**src/rtl/fifo28_ctrl.sv**
```systemverilog
// fifo28_ctrl
//   Flow controller for a DEPTH-stage, 48-bit delay line. The datapath itself
//   has no reset. A tag shift register travels alongside the data and marks
//   which stages hold real samples. The tags drive out_valid, the occupancy
//   count and the frame sequencing.
//
// Ports
//   clk          single clock, rising edge
//   rst          asynchronous reset, active low
//   frame_start  1-cycle pulse, opens a frame (honoured only in IDLE)
//   in_valid     upstream sample present
//   in_last      with in_valid: final sample of the frame
//   in_ready     sample accepted this cycle when in_valid is also high
//   out_ready    downstream accepts the delay-line output
//   out_valid    delay-line output stage holds a real sample
//   flush        synchronous abort back to IDLE
//   shift_en     advance every delay-line stage by one
//   occupancy    number of real samples in the delay line (0..DEPTH)
//   state_o      IDLE=0, FILL=1, RUN=2, DRAIN=3
//   frame_done   1-cycle pulse when a drain completes
//
// state | meaning
// ------+---------------------------------------------------------------
// IDLE  | no frame open; wait for frame_start
// FILL  | accepting samples; the line is not yet full
// RUN   | line full; each accepted sample pushes one sample out
// DRAIN | last sample taken; shift bubbles in until every tag is clear

module fifo28_ctrl #(
    parameter int DEPTH = 28,
    parameter int CNT_W = 5
) (
    input  logic             clk,
    input  logic             rst,
    input  logic             frame_start,
    input  logic             in_valid,
    input  logic             in_last,
    output logic             in_ready,
    input  logic             out_ready,
    output logic             out_valid,
    input  logic             flush,
    output logic             shift_en,
    output logic [CNT_W-1:0] occupancy,
    output logic [1:0]       state_o,
    output logic             frame_done
);

    typedef enum logic [1:0] {
        S_IDLE  = 2'd0,
        S_FILL  = 2'd1,
        S_RUN   = 2'd2,
        S_DRAIN = 2'd3
    } state_t;

    localparam logic [CNT_W-1:0] OCC_FULL = CNT_W'(DEPTH);

    state_t             state_q;
    state_t             state_d;
    logic [DEPTH-1:0]   tag_q;
    logic [CNT_W-1:0]   occ_q;
    logic [CNT_W-1:0]   occ_d;
    logic               pass;
    logic               accept;
    logic               tags_empty;

    assign out_valid  = tag_q[DEPTH-1];
    // The output stage may only move when it is empty or being consumed.
    assign pass       = !tag_q[DEPTH-1] || out_ready;
    assign tags_empty = (tag_q == '0);
    assign occupancy  = occ_q;
    assign state_o    = state_q;

    always_comb begin
        in_ready   = 1'b0;
        accept     = 1'b0;
        shift_en   = 1'b0;
        frame_done = 1'b0;
        occ_d      = occ_q;
        state_d    = state_q;

        in_ready = ((state_q == S_FILL) || (state_q == S_RUN)) && pass && !flush;
        accept   = in_valid && in_ready;
        // In DRAIN each shift inserts a bubble; the insert bit equals accept.
        shift_en = accept || ((state_q == S_DRAIN) && pass && !flush);

        if (shift_en) begin
            if (accept && !tag_q[DEPTH-1] && (occ_q != OCC_FULL)) begin
                occ_d = occ_q + CNT_W'(1);
            end else if (!accept && tag_q[DEPTH-1] && (occ_q != '0)) begin
                occ_d = occ_q - CNT_W'(1);
            end
        end

        case (state_q)
            S_IDLE: begin
                if (frame_start) begin
                    state_d = S_FILL;
                end
            end
            S_FILL: begin
                // in_last wins over reaching full.
                if (accept) begin
                    if (in_last) begin
                        state_d = S_DRAIN;
                    end else if (occ_d == OCC_FULL) begin
                        state_d = S_RUN;
                    end
                end
            end
            S_RUN: begin
                if (accept && in_last) begin
                    state_d = S_DRAIN;
                end
            end
            S_DRAIN: begin
                if (tags_empty) begin
                    state_d    = S_IDLE;
                    frame_done = 1'b1;
                end
            end
            default: begin
                state_d = S_IDLE;
            end
        endcase

        if (flush) begin
            state_d    = S_IDLE;
            occ_d      = '0;
            frame_done = 1'b0;
        end
    end

    always_ff @(posedge clk or negedge rst) begin
        if (!rst) begin
            state_q <= S_IDLE;
            occ_q   <= '0;
            tag_q   <= '0;
        end else begin
            state_q <= state_d;
            occ_q   <= occ_d;
            if (flush) begin
                tag_q <= '0;
            end else if (shift_en) begin
                tag_q <= {tag_q[DEPTH-2:0], accept};
            end
        end
    end

endmodule

```
**config.mk**
```make
export PLATFORM = asap7
export DESIGN_NAME = fifo28_ctrl
export DESIGN_NICKNAME = d
export VERILOG_FILES = /design/src/rtl/fifo28_ctrl.sv
export SDC_FILE = /design/constraint.sdc
export NUM_CORES = 1
export LEC_CHECK = 0
export BUFFER_PORTS_ARGS = -buffer_cell BUFx2_ASAP7_75t_R
export CAP_MARGIN = 40
export CORE_MARGIN = 1
export CORE_UTILIZATION = 50
export CORNER = BC
export DETAILED_ROUTE_END_ITERATION = 12
export PLACE_DENSITY = 0.81
export SYNTH_ARGS = -nofsm -noshare
export SYNTH_HDL_FRONTEND = slang
export SYNTH_SLANG_ARGS = --single-unit
```
**constraint.sdc**
```tcl
# times in ps, capacitances in fF
create_clock -name clk -period 200 [get_ports clk]
set_input_delay 30 -clock clk [delete_from_list [all_inputs] [get_ports clk]]
set_output_delay 30 -clock clk [all_outputs]
set_load 1 [all_outputs]
```
Yosys cells after proc, flatten, opt, wreduce, memory -nomap -nowiden
Cells that the tools add are included.
{ "totals": {"wordCells": 53, "inputBits": 7, "out_inout_bits": 11, "ff_bits": 35} }
{ "classes": {"mux": 17, "eq_ne": 10, "n_addsub": 2, "n_reduce_logical": 21} }
{ "op_table": {"columns": ["op", "count"], "rows": [
  ["28-bit two-way mux", 2],
  ["28-bit zero test", 1],
  ["5-bit two-way mux", 4],
  ["2-bit two-way mux", 7],
  ["1-bit logical AND", 10],
  ["3-bit inequality test (second input constant)", 3],
  ["2-bit case mux with 4 select lines", 1],
  ["5-bit by 1-bit adder with 5-bit output (second input constant)", 1],
  ["5-bit equality test (second input constant)", 1],
  ["5-bit inequality test (second input constant)", 1],
  ["5-bit AND reduction", 1],
  ["5-bit nonzero test", 1],
  ["5-bit by 1-bit subtractor with 5-bit output (second input constant)", 1],
  ["2-bit equality test (second input constant)", 2],
  ["4-bit by 3-bit inequality test with 1-bit output (second input constant)", 1],
  ["1-bit zero test", 3],
  ["1-bit logical OR", 3],
  ["1-bit two-way mux", 3],
  ["3-bit by 2-bit inequality test with 1-bit output (second input constant)", 1],
  ["2-bit by 1-bit equality test with 1-bit output (second input constant)", 1],
  ["2-bit zero test", 1],
  ["2-bit nonzero test", 1]
]} }

Longest topological paths before layout
Gate-level depths: netlist of the first run.
{ "depth": {"word_depth": 17, "depth_mapped": 9, "depth_no_buf": 8} }

Worst setup path after synthesis of the first run
No wires, ideal clock.
{ "synth_path": {"path_kind": "register to register", "from": "register state_q[1] (netlist: state_o[1])", "to": "register state_q[1] (netlist: state_o[1])", "path_stages_with_launch": 9, "synth_period_minus_slack_ps": 231.9, "setup_slack_ps": -31.9, "setup_time_ps": 5.7, "arrival_time_ps": 226.2, "required_time_ps": 194.3, "n_path_buf": 1, "cell_sequence": "DFFASRHQNx1 BUFx6f XOR2x2 AND4x1 AO32x1 XNOR2x2 AO32x1 AO31x2 AO32x1"} }
{ "synth_via": {"elab_chain_cells": 14, "elab_cells_between_ends": 29, "cone_classes": "eq/ne (9); mux (5); reduce/logical (15)"} }
{ "synth_lines": {"columns": ["item", "line", "source"], "rows": [
  ["start, declared", "57", "state_t state_q;"],
  ["start signal, assigned", "139", "state_q <= state_d;"],
  ["2-bit by 1-bit equality test with 1-bit output / 2-bit equality test (equally long branches)", "81, 94", null],
  ["1-bit logical OR", "81", "in_ready = ((state_q == S_FILL) || (state_q == S_RUN)) && pass && !flush;"],
  ["1-bit logical AND (2 in a row)", "81", null],
  ["1-bit logical AND", "82", "accept = in_valid && in_ready;"],
  ["1-bit zero test", "89", "end else if (!accept && tag_q[DEPTH-1] && (occ_q != '0)) begin"],
  ["1-bit logical AND (2 in a row)", "89", null],
  ["5-bit two-way mux", "89", null],
  ["5-bit two-way mux", "87", "if (accept && !tag_q[DEPTH-1] && (occ_q != OCC_FULL)) begin"],
  ["5-bit two-way mux", "86", "if (shift_en) begin"],
  ["5-bit equality test", "105", "end else if (occ_d == OCC_FULL) begin"],
  ["4-bit by 3-bit inequality test with 1-bit output (no source line)", null, null],
  ["5-bit AND reduction (no source line)", null, null]
]} }
Parallel ways exist; a longest one is shown, timed or not.
A chain may end at the register's enable or synchronous reset.

Final worst setup path of the first run
{ "layout_path": {"from": "register tag_q[17]", "to": "output port frame_done"} }
{ "layout_via": {"elab_chain_cells": 4} }
{ "layout_lines": {"columns": ["item", "line", "source"], "rows": [
  ["start, declared", "59", "logic [DEPTH-1:0] tag_q;"],
  ["start signal, assigned", "144", "tag_q <= {tag_q[DEPTH-2:0], accept};"],
  ["28-bit zero test", "69", "assign tags_empty = (tag_q == '0);"],
  ["1-bit two-way mux", "116", "if (tags_empty) begin"],
  ["1-bit two-way mux", "94", "case (state_q)"],
  ["1-bit two-way mux", "126", "if (flush) begin"],
  ["end, declared", "45", "output logic frame_done"]
]} }
Every way passes these cells.

==> results of run 1 <==
power groups by stage:
stage	clock network (W)	logic [W]	registers, W
3_5_place_dp	0	0.000167	0.000176
4_1_cts	0.000173	0.000176	0.000171
5_1_grt	0.000181	0.000193	0.000171
6_report	0.000173	0.000187	0.000171
2_1_floorplan	0	0.000120	0.000171
3_3_place_gp	0	0.000165	0.000176
flip-flops by register name (all words and copies together), names as in the netlist:
register   count
occupancy      5
state_o        2
tag_q         28
kinds of logic after synthesis:
family          synth area share (%)
simple gates                   18.39
compound gates                 22.70
flops                          47.27
buf+inv                        6.909
xor+xnor                       4.104
fa+ha+maj                     0.4675
other cells                   0.1558
synthesized netlist by cell type, drive strengths merged:
master / n / area share [%]
OA31: 1 / 0.78
DFFASRHQN: 35 / 47
AOI211: 1 / 0.62
AO21: 3 / 0.99
INV: 15 / 2.5
AND3: 1 / 0.31
BUF: 14 / 4.4
NAND3: 1 / 0.57
NOR2: 8 / 2.5
XOR2: 1 / 0.57
AO31: 2 / 1.7
NAND2: 13 / 4.3
OA211: 4 / 1.7
OAI21: 2 / 0.83
AO221: 1 / 0.52
TIEHI: 1 / 0.16
XNOR2: 6 / 3.5
OR3: 5 / 1.6
AND2: 9 / 2.8
OR4: 3 / 1.1
AOI21: 1 / 0.42
AND4: 10 / 3.6
AND5: 4 / 1.7
MAJ: 1 / 0.47
OAI22: 24 / 12
OA21: 3 / 1.1
AO32: 4 / 1.7
layout make-up:
cell class / count / area, um2
tie: 35 / 1.531
clock buffer: 6 / 0.5978
sequential: 35 / 13.27
multi-input combinational: 108 / 13.08
clock inverter: 2 / 0.1750
tap: 54 / 1.575
inverter: 15 / 0.6998
timing repair buffer: 79 / 7.465
fill: 259 / 15.94
stage by stage:
step	utilization [%]	setup slack, ps	hold slack, ps	area [um2]	setup TNS, ps
detailed placement	66.24	-26.95	42.45	35.98	-134.4
floorplan	-	-25.22	13.10	29.74	-97.91
CTS	69.00	-33.12	7.516	37.49	-191.5
global route	70.67	-38.25	4.487	38.39	-245.8
finish	70.67	-34.52	1.237	38.39	-212.1
global placement	66.24	-25.40	42.07	35.98	-124.2
worst max-delay path: cells and delay by family (launching register included):
family                 cells  cell delay (ps)
buffers and inverters      1               13
flip-flops                 1               47
AND/OR/NAND/NOR            4              104
worst paths after layout:
path / slack (ps) / startpoint / to
worst max register to register: -30 / state_o[1]$_DFFE_PN0P_ / occupancy[1]$_DFF_PN0_
worst max-delay path: -35 / tag_q[17]$_DFFE_PN0P_ / frame_done
min in group clk: 16 / flush / occupancy[4]$_DFF_PN0_
worst min-delay path: 1 / rst / tag_q[15]$_DFFE_PN0P_
worst min register to register: 43 / tag_q[19]$_DFFE_PN0P_ / tag_q[19]$_DFFE_PN0P_
max in group asynchronous: 165 / rst / tag_q[7]$_DFFE_PN0P_
per-layer routing:
layer	vias to the layer above	part of all wire, %	track usage [%]
M3	177	52	16.96
M2	1185	33	18.82
M5	0	1.9	2.063
M6	0	0	0
M7	-	0	0
M4	19	13	2.297
M1	795	-	-
what timing repair did:
action,CTS,global route
endpoints found under the setup margin,10,35
setup buffers,6,3
gates resized for setup,7,13
pin swaps,14,15
gates cloned,0,1
==> impl_metrics.py, run 1 <==
metrics = {
    "cts": {
        "clockBufferDepth": 2,
        "cts_tree": "done",
        "hold_buffers": 0,
        "h-tree-depth": 2,
        "cts_root_buffer": "BUFx2",
        "insertion_delay_ps": 40,
        "clkTransAtPathRegs_ps": 28,
        "cts_made_buffers": 5,
        "clock-sinks": 35,
    },
    "logic_synthesis": {
        "ys_seq_area_share_pct": 47.27,
        "synthesis.area_um2": 28.07,
        "syn_inst": 173,
        "ys_types": 32,
        "avgSynthCellArea_um2": 0.1622,
        "ys_warn_count": 1,
        "ys_ff_latch": 35,
    },
    "route": {
        "drt-m2-wl_um": 191,
        "wl_m3_um": 304,
        "wirelength_um": 581,
        "wl_m4_um": 74,
        "wire_per_inst_um": 1.740,
        "route.detailed.drc": 0,
        "ant_nets": 0,
        "avgViaCountPerCell": 6.515,
        "vias": 2176,
        "drtPass1Iterations": 4,
        "drtIter0Drc": 57,
    },
    "flow_run": {
        "cap_violations": 0,
    },
    "hold_path": {
        "hp-class": "in -> async",
    },
    "placement": {
        "gp_congestion": 0.5768,
        "dp_cells": 316,
        "dp.final_hpwl_um": 430.8,
        "io_buffers": 17,
    },
    "setup_path": {
        "required_ps": 170,
        "crit_chain": "AND4x1 > AND5x1 > AND4x1 > AND4x1 > BUFx3",
        "worstSetupPathType": "reg -> out",
        "cpMaxStageDelayCell": "DFFASRHQNx1",
        "critical_path.max_stage_delay_ps": 47,
        "endpoint_kind": "primary output",
        "path_common_cell": "AND4x1",
        "worstSetupStartpointType": "register",
        "worstRegToRegCells": 7,
        "arrival_ps": 205,
        "crit_fanout": 2,
    },
    "sta": {
        "slew_viol_final": 0,
        "worst_pin_slew_ps": 120.4,
        "setup_ws_ps": -34.52,
        "fmax_ghz": 4.264,
        "fin_worst_skew_ps": 4.210,
        "setup_viol": 8,
        "finalCritPeriodShare_pct": 117.3,
        "slew_headroom_pct": 62.36,
        "grt_setup_unrepaired": "true",
        "finalCriticalPeriod_ps": 234.5,
        "hold_viol": 0,
    },
    "power_and_ir_drop": {
        "p_sw_share_pct": 37.51,
        "p_sw_w": 0.0001989,
        "power_density_nw_per_um2": 13810,
        "power.total_w": 0.0005302,
        "p_int_w": 0.0003313,
        "power_leakage_nw": 22.42,
        "p_clk_share_pct": 32.6,
        "ir_drop_v": 0.003590,
        "sequentialPowerShare_pct": 32.2,
        "power_frac_comb_pct": 35.2,
    },
    "global_route": {
        "grt_pass1_wl_um": 936,
        "groute.usage.overall_pct": 8.259,
        "grt_pass1_vias": 2019,
        "grt_max_degree": 36,
        "grt_overflow_total": 0,
    },
    "cells_and_area": {
        "final_cell_mix": "BUFx3 (56), DFFASRHQNx1 (35), TIEHIx1 (35)",
        "fin_nets": 286,
        "final_common_cell": "BUFx3",
        "drive_gt1_share_pct": 43.21,
        "instances_no_fill": 334,
        "area_delta_synth_final_pct": 36.78,
        "diodes": 0,
    },
    "die": {
        "start_util_pct": 51.66,
        "die_h_um": 9.492,
        "core_area_um2": 54.33,
        "io_pins": 18,
        "fp.dieW_um": 9.492,
        "num_rows": 27,
        "dieArea_um2": 90.10,
    },
    "outcome": {
        "status": "complete, but fails checks",
        "violations": "setup timing",
    },
}
(Power assumes the default switching activity.)
==> run 2: changes to the inputs <==
PLACE_DENSITY = 0.78   (was 0.81)
clock period = 298 ps   (was 200 ps; I/O delays follow)
==> run 2 against run 1 <==
Against the previous run:
- worst setup slack improved by 67 ps
- non-clock buffer count down 58
- the run now ends clean
- clock power fell by 46%
- flip-flop and latch count unchanged
- total power is 44% lower
- first-iteration DRC count is 39% higher
- combinational power decreased by 54%
==> impl_metrics.py, run 2 (synthesized netlist as in run 1, its figures left out) <==
metrics = {
    "setup_path": {
        "worstSetupStartpointType": "register",
        "arrival_ps": 291,
        "worstRegToRegCells": 7,
        "reg2reg_slack_ps": 33,
        "required_ps": 324,
        "crit_fanout": 7,
        "endpoint_kind": "register",
        "r2r-start": "state_o[1]$_DFFE_PN0P_",
        "worstSetupPathType": "reg -> reg",
        "worstReg2RegEnd": "occupancy[1]$_DFF_PN0_",
    },
    "cts": {
        "cts_resized": 0,
        "cts_root_buffer": "BUFx2",
        "clockBufferDepth": 2,
        "h-tree-depth": 2,
        "clock-sinks": 35,
        "postCtsSetupBuffers": 0,
        "insertion_delay_ps": 39,
        "cts_made_buffers": 5,
        "clkTransAtPathRegs_ps": 26,
        "cts_tree": "done",
        "hold_buffers": 0,
    },
    "sta": {
        "slew_viol_final": 0,
        "fin_worst_skew_ps": 4.113,
        "grt_setup_unrepaired": "false",
        "setup_ws_ps": 32.84,
        "finalCritPeriodShare_pct": 88.98,
        "holdWs_ps": 19.31,
        "worst_pin_slew_ps": 114.4,
        "hold_viol": 0,
        "fmax_ghz": 3.771,
        "slew_headroom_pct": 64.24,
        "finalCriticalPeriod_ps": 265.2,
        "setup_viol": 0,
        "setup_tns_ps": 0,
    },
    "die": {
        "fp.dieW_um": 9.492,
        "start_util_pct": 51.66,
        "die_h_um": 9.492,
        "io_pins": 18,
        "dieArea_um2": 90.10,
        "core_area_um2": 54.33,
        "num_rows": 27,
    },
    "power_and_ir_drop": {
        "p_sw_share_pct": 40.95,
        "power.total_w": 0.0002958,
        "p_int_w": 0.0001747,
        "sequentialPowerShare_pct": 39.5,
        "p_sw_w": 0.0001211,
        "power_density_nw_per_um2": 9210,
        "p_clk_share_pct": 31.3,
        "power_frac_comb_pct": 29.2,
        "power_leakage_nw": 13.79,
        "ir_drop_v": 0.001788,
    },
    "cells_and_area": {
        "diodes": 0,
        "area_delta_synth_final_pct": 14.44,
        "drive_gt1_share_pct": 26.58,
        "largest_reg_flops": 28,
        "multi_input_area_um2": 12.82,
        "fin_nets": 228,
        "top_register": "tag_q",
        "register_area_um2": 13.27,
        "instances_no_fill": 276,
        "final_cell_mix": "DFFASRHQNx1 (35), TIEHIx1 (35), OAI22x1 (24)",
        "fillers": 296,
    },
    "global_route": {
        "grt_overflow_total": 0,
        "grt_util_m3_pct": 13.76,
        "grtUsagem2_pct": 16.49,
        "groute.usage.overall_pct": 7.132,
        "grt_pass1_wl_um": 805,
        "grt_pass1_vias": 1709,
        "grt-busiest-layer": "M2",
        "m4_usage_pct": 2.389,
        "grt_max_degree": 36,
    },
    "placement": {
        "io_buffers": 17,
        "gp_congestion": 0.5469,
        "dp.final_hpwl_um": 351.4,
        "dp_cells": 268,
        "dpl_worst_slack_ps": 39.27,
    },
    "route": {
        "drtIter0Drc": 79,
        "vias": 1831,
        "ant_nets": 0,
        "drtPass1Iterations": 4,
        "wire_per_inst_um": 1.764,
        "avgViaCountPerCell": 6.634,
        "route.detailed.drc": 0,
        "wirelength_um": 487,
    },
    "outcome": {
        "status": "complete, no violations",
    },
    "hold_path": {
        "hp-class": "in -> async",
    },
    "flow_run": {
        "cap_violations": 0,
    },
}
[run 2: cell types whose count changed in the layout (fill, tap and decap cells not counted), sizes merged]
cell  previous run  this run
BUF             85        27
[run 2: critical path, stage by stage, from the launching register on]
cell         delay [ps]
DFFASRHQNx1          66
XNOR2x1              27
OR4x1                47
AND5x1               32
AO21x2               23
OA211x2              28
XNOR2x1               9
AND2x2               17
[run 2: per-stage QoR]
step                util, %  area, um2
global placement      58.05      31.54
floorplan                 -      29.55
CTS                   59.13      32.12
global route          59.13      32.12
finish                59.13      32.12
detailed placement    58.05      31.54
[run 2: worst max-delay path by stage]
stage / slack [ps] / end / from
floorplan: 66 / state_o[1]$_DFFE_PN0P_ / state_o[1]$_DFFE_PN0P_
global placement: 41 / occupancy[1]$_DFF_PN0_ / state_o[1]$_DFFE_PN0P_
detailed placement: 39 / occupancy[1]$_DFF_PN0_ / state_o[1]$_DFFE_PN0P_
CTS: 34 / occupancy[1]$_DFF_PN0_ / state_o[1]$_DFFE_PN0P_
global route: 26 / occupancy[1]$_DFF_PN0_ / state_o[1]$_DFFE_PN0P_
finish: 33 / occupancy[1]$_DFF_PN0_ / state_o[1]$_DFFE_PN0P_
[run 2: layer usage]
metal	part of all wire [%]	up-vias	routed length, um
M6	0	0	0
M1	-	680	-
M2	37	1032	182
M7	0	-	0
M3	50	105	244
M5	2.5	0	12
M4	9.7	14	47
[run 2: power groups by stage]
stage          clock network [W]  registers (W)  logic [W]
2_1_floorplan                  0       0.000115  0.0000798
3_3_place_gp                   0       0.000120  0.0000853
3_5_place_dp                   0       0.000120  0.0000859
4_1_cts                0.0000936       0.000117  0.0000861
5_1_grt                0.0000980       0.000118  0.0000899
6_report               0.0000926       0.000117  0.0000863
[run 2: cell type report]
| class | count | area share (%) |
|---|---|---|
| clock inverters | 2 | 0.4539 |
| multi-input cells | 108 | 39.90 |
| tie cells | 35 | 4.766 |
| repair buffers | 21 | 5.129 |
| flip-flops and latches | 35 | 41.31 |
| clock buffers | 6 | 1.362 |
| well taps | 54 | 4.902 |
| inverters | 15 | 2.179 |
==> run 3: changes to the inputs <==
clock period = 245 ps   (was 298 ps; I/O delays follow)
==> run 3 against run 2 <==
Against the previous run:
- total power up 37%
- global-route usage rose by 0.39 points
- via count up 8.7%
- clock skew is 0.62 ps higher
- critical path type is now reg -> out
- largest cell class unchanged
==> impl_metrics.py, run 3 (synthesized netlist as in run 1, its figures left out) <==
metrics = {
    "outcome": {
        "status": "complete, no violations",
    },
    "setup_path": {
        "worstSetupStartpointType": "register",
        "reg2reg_slack_ps": 11,
        "arrival_ps": 207,
        "required_ps": 208,
        "critical_path.max_stage_delay_ps": 49,
        "path_common_cell": "AND4x1",
        "cpMaxStageDelayCell": "DFFASRHQNx1",
        "worstSetupPathType": "reg -> out",
        "crit_fanout": 2,
        "endpoint_kind": "primary output",
        "crit_chain": "AND4x1 > AND5x1 > AND4x1 > AND4x1 > BUFx3",
    },
    "cells_and_area": {
        "fin_nets": 253,
        "fin_util_pct": 63.63,
        "area_delta_synth_final_pct": 23.17,
        "diodes": 0,
        "fin_area_um2": 34.57,
        "largest_reg_flops": 28,
        "top_register": "tag_q",
        "drive_gt1_share_pct": 34.01,
        "final_cell_mix": "DFFASRHQNx1 (35), TIEHIx1 (35), BUFx3 (28)",
    },
    "die": {
        "start_util_pct": 51.66,
        "core_area_um2": 54.33,
        "io_pins": 18,
        "fp.dieW_um": 9.492,
        "die_h_um": 9.492,
        "num_rows": 27,
        "dieArea_um2": 90.10,
    },
    "placement": {
        "dp.final_hpwl_um": 368.1,
        "gp_congestion": 0.5863,
        "dpl_worst_slack_ps": 15.59,
        "io_buffers": 17,
        "placed_area_um2": 32.56,
    },
    "sta": {
        "finalCritPeriodShare_pct": 99.37,
        "holdWs_ps": 10.24,
        "fin_worst_skew_ps": 4.734,
        "setup_viol": 0,
        "fmax_ghz": 4.108,
        "worst_pin_slew_ps": 112.6,
        "slew_viol_final": 0,
        "slew_headroom_pct": 64.82,
        "finalCriticalPeriod_ps": 243.4,
        "setup_ws_ps": 1.554,
        "grt_setup_unrepaired": "true",
        "hold_viol": 0,
    },
    "route": {
        "wirelength_um": 515,
        "vias": 1990,
        "drtIter0Drc": 42,
        "wl_m4_um": 51,
        "drt-m2-wl_um": 197,
        "ant_nets": 0,
        "wire_per_inst_um": 1.711,
        "avgViaCountPerCell": 6.611,
        "wl_m3_um": 254,
        "drtPass1Iterations": 4,
        "route.detailed.drc": 0,
    },
    "power_and_ir_drop": {
        "power_frac_comb_pct": 30.7,
        "ir_drop_v": 0.002954,
        "p_sw_share_pct": 38.42,
        "p_sw_w": 0.0001553,
        "power.total_w": 0.0004041,
        "p_int_w": 0.0002488,
        "p_clk_share_pct": 34.8,
        "sequentialPowerShare_pct": 34.5,
        "power_density_nw_per_um2": 11690,
        "power_leakage_nw": 17.33,
    },
    "global_route": {
        "grt_pass1_vias": 1808,
        "grt_pass1_wl_um": 860,
        "groute.usage.overall_pct": 7.524,
        "grt_max_degree": 36,
        "grt_overflow_total": 0,
    },
    "cts": {
        "clockBufferDepth": 2,
        "insertion_delay_ps": 40,
        "h-tree-depth": 2,
        "clkTransAtPathRegs_ps": 28,
        "clock-sinks": 35,
        "cts_made_buffers": 5,
        "cts_tree": "done",
        "cts_root_buffer": "BUFx2",
    },
    "flow_run": {
        "cap_violations": 0,
    },
    "hold_path": {
        "hp-class": "in -> async",
    },
}
==> run 3: changes by cell type in the layout (fill, tap and decap cells not counted), sizes merged <==
cell and change:
BUF +25
==> run 3: area by class of cell <==
cell class / instances / area, um2
Fill cell: 273 / 19.76
Sequential cell: 35 / 13.27
Multi-Input combinational cell: 108 / 12.82
Timing Repair Buffer: 46 / 3.907
Tap cell: 54 / 1.575
Tie cell: 35 / 1.531
Inverter: 15 / 0.6998
Clock buffer: 6 / 0.5978
Clock inverter: 2 / 0.1750
==> run 3: power groups by stage <==
stage / Sequential [W] / Combinational, W / Clock (W)
5_1_grt: 0.000140 / 0.000129 / 0.000147
3_3_place_gp: 0.000144 / 0.000116 / 0
3_5_place_dp: 0.000144 / 0.000116 / 0
6_report: 0.000139 / 0.000124 / 0.000141
2_1_floorplan: 0.000140 / 0.0000970 / 0
4_1_cts: 0.000139 / 0.000120 / 0.000142
==> run 3: layer usage <==
| layer | global-route usage, % | part of all wire, % |
|---|---|---|
| M7 | 0 | 0 |
| M3 | 14.65 | 49 |
| M2 | 17.87 | 38 |
| M5 | 2.111 | 2.3 |
| M4 | 2.113 | 9.9 |
| M6 | 0 | 0 |
==> run 3: final timing paths <==
path                                        start                      to  cells after the start
max in group asynchronous                     rst   tag_q[24]$_DFFE_PN0P_                      1
max                         tag_q[17]$_DFFE_PN0P_              frame_done                      5
min in group clk                            flush  occupancy[4]$_DFF_PN0_                      2
min reg2reg                 tag_q[19]$_DFFE_PN0P_   tag_q[19]$_DFFE_PN0P_                      1
max reg2reg                occupancy[0]$_DFF_PN0_  state_o[1]$_DFFE_PN0P_                      7
min                                           rst   tag_q[16]$_DFFE_PN0P_                      1
==> run 3: stage by stage <==
step	instances	setup TNS [ps]
after CTS	300	0
final	301	0
after global routing	301	-4.677
after floorplan	207	0
after global placement	279	0
after detailed placement	279	0
==> run 3: worst max-delay path: cells and delay by family (launching register included) <==
family	cells	cell delay [ps]
buffers and inverters	1	13
and+or+nand+nor	4	104
DFF	1	49
==> run 3: timing repair <==
| item | 4_1_cts | 5_1_grt |
|---|---|---|
| setup buffers | 13 | 1 |
| gates resized for setup | 0 | 1 |
| setup endpoints to repair | 1 | 1 |
| pin swaps | 1 | 2 |
| hold buffers | 0 | 0 |
| endpoints found under the hold margin | 0 | 0 |
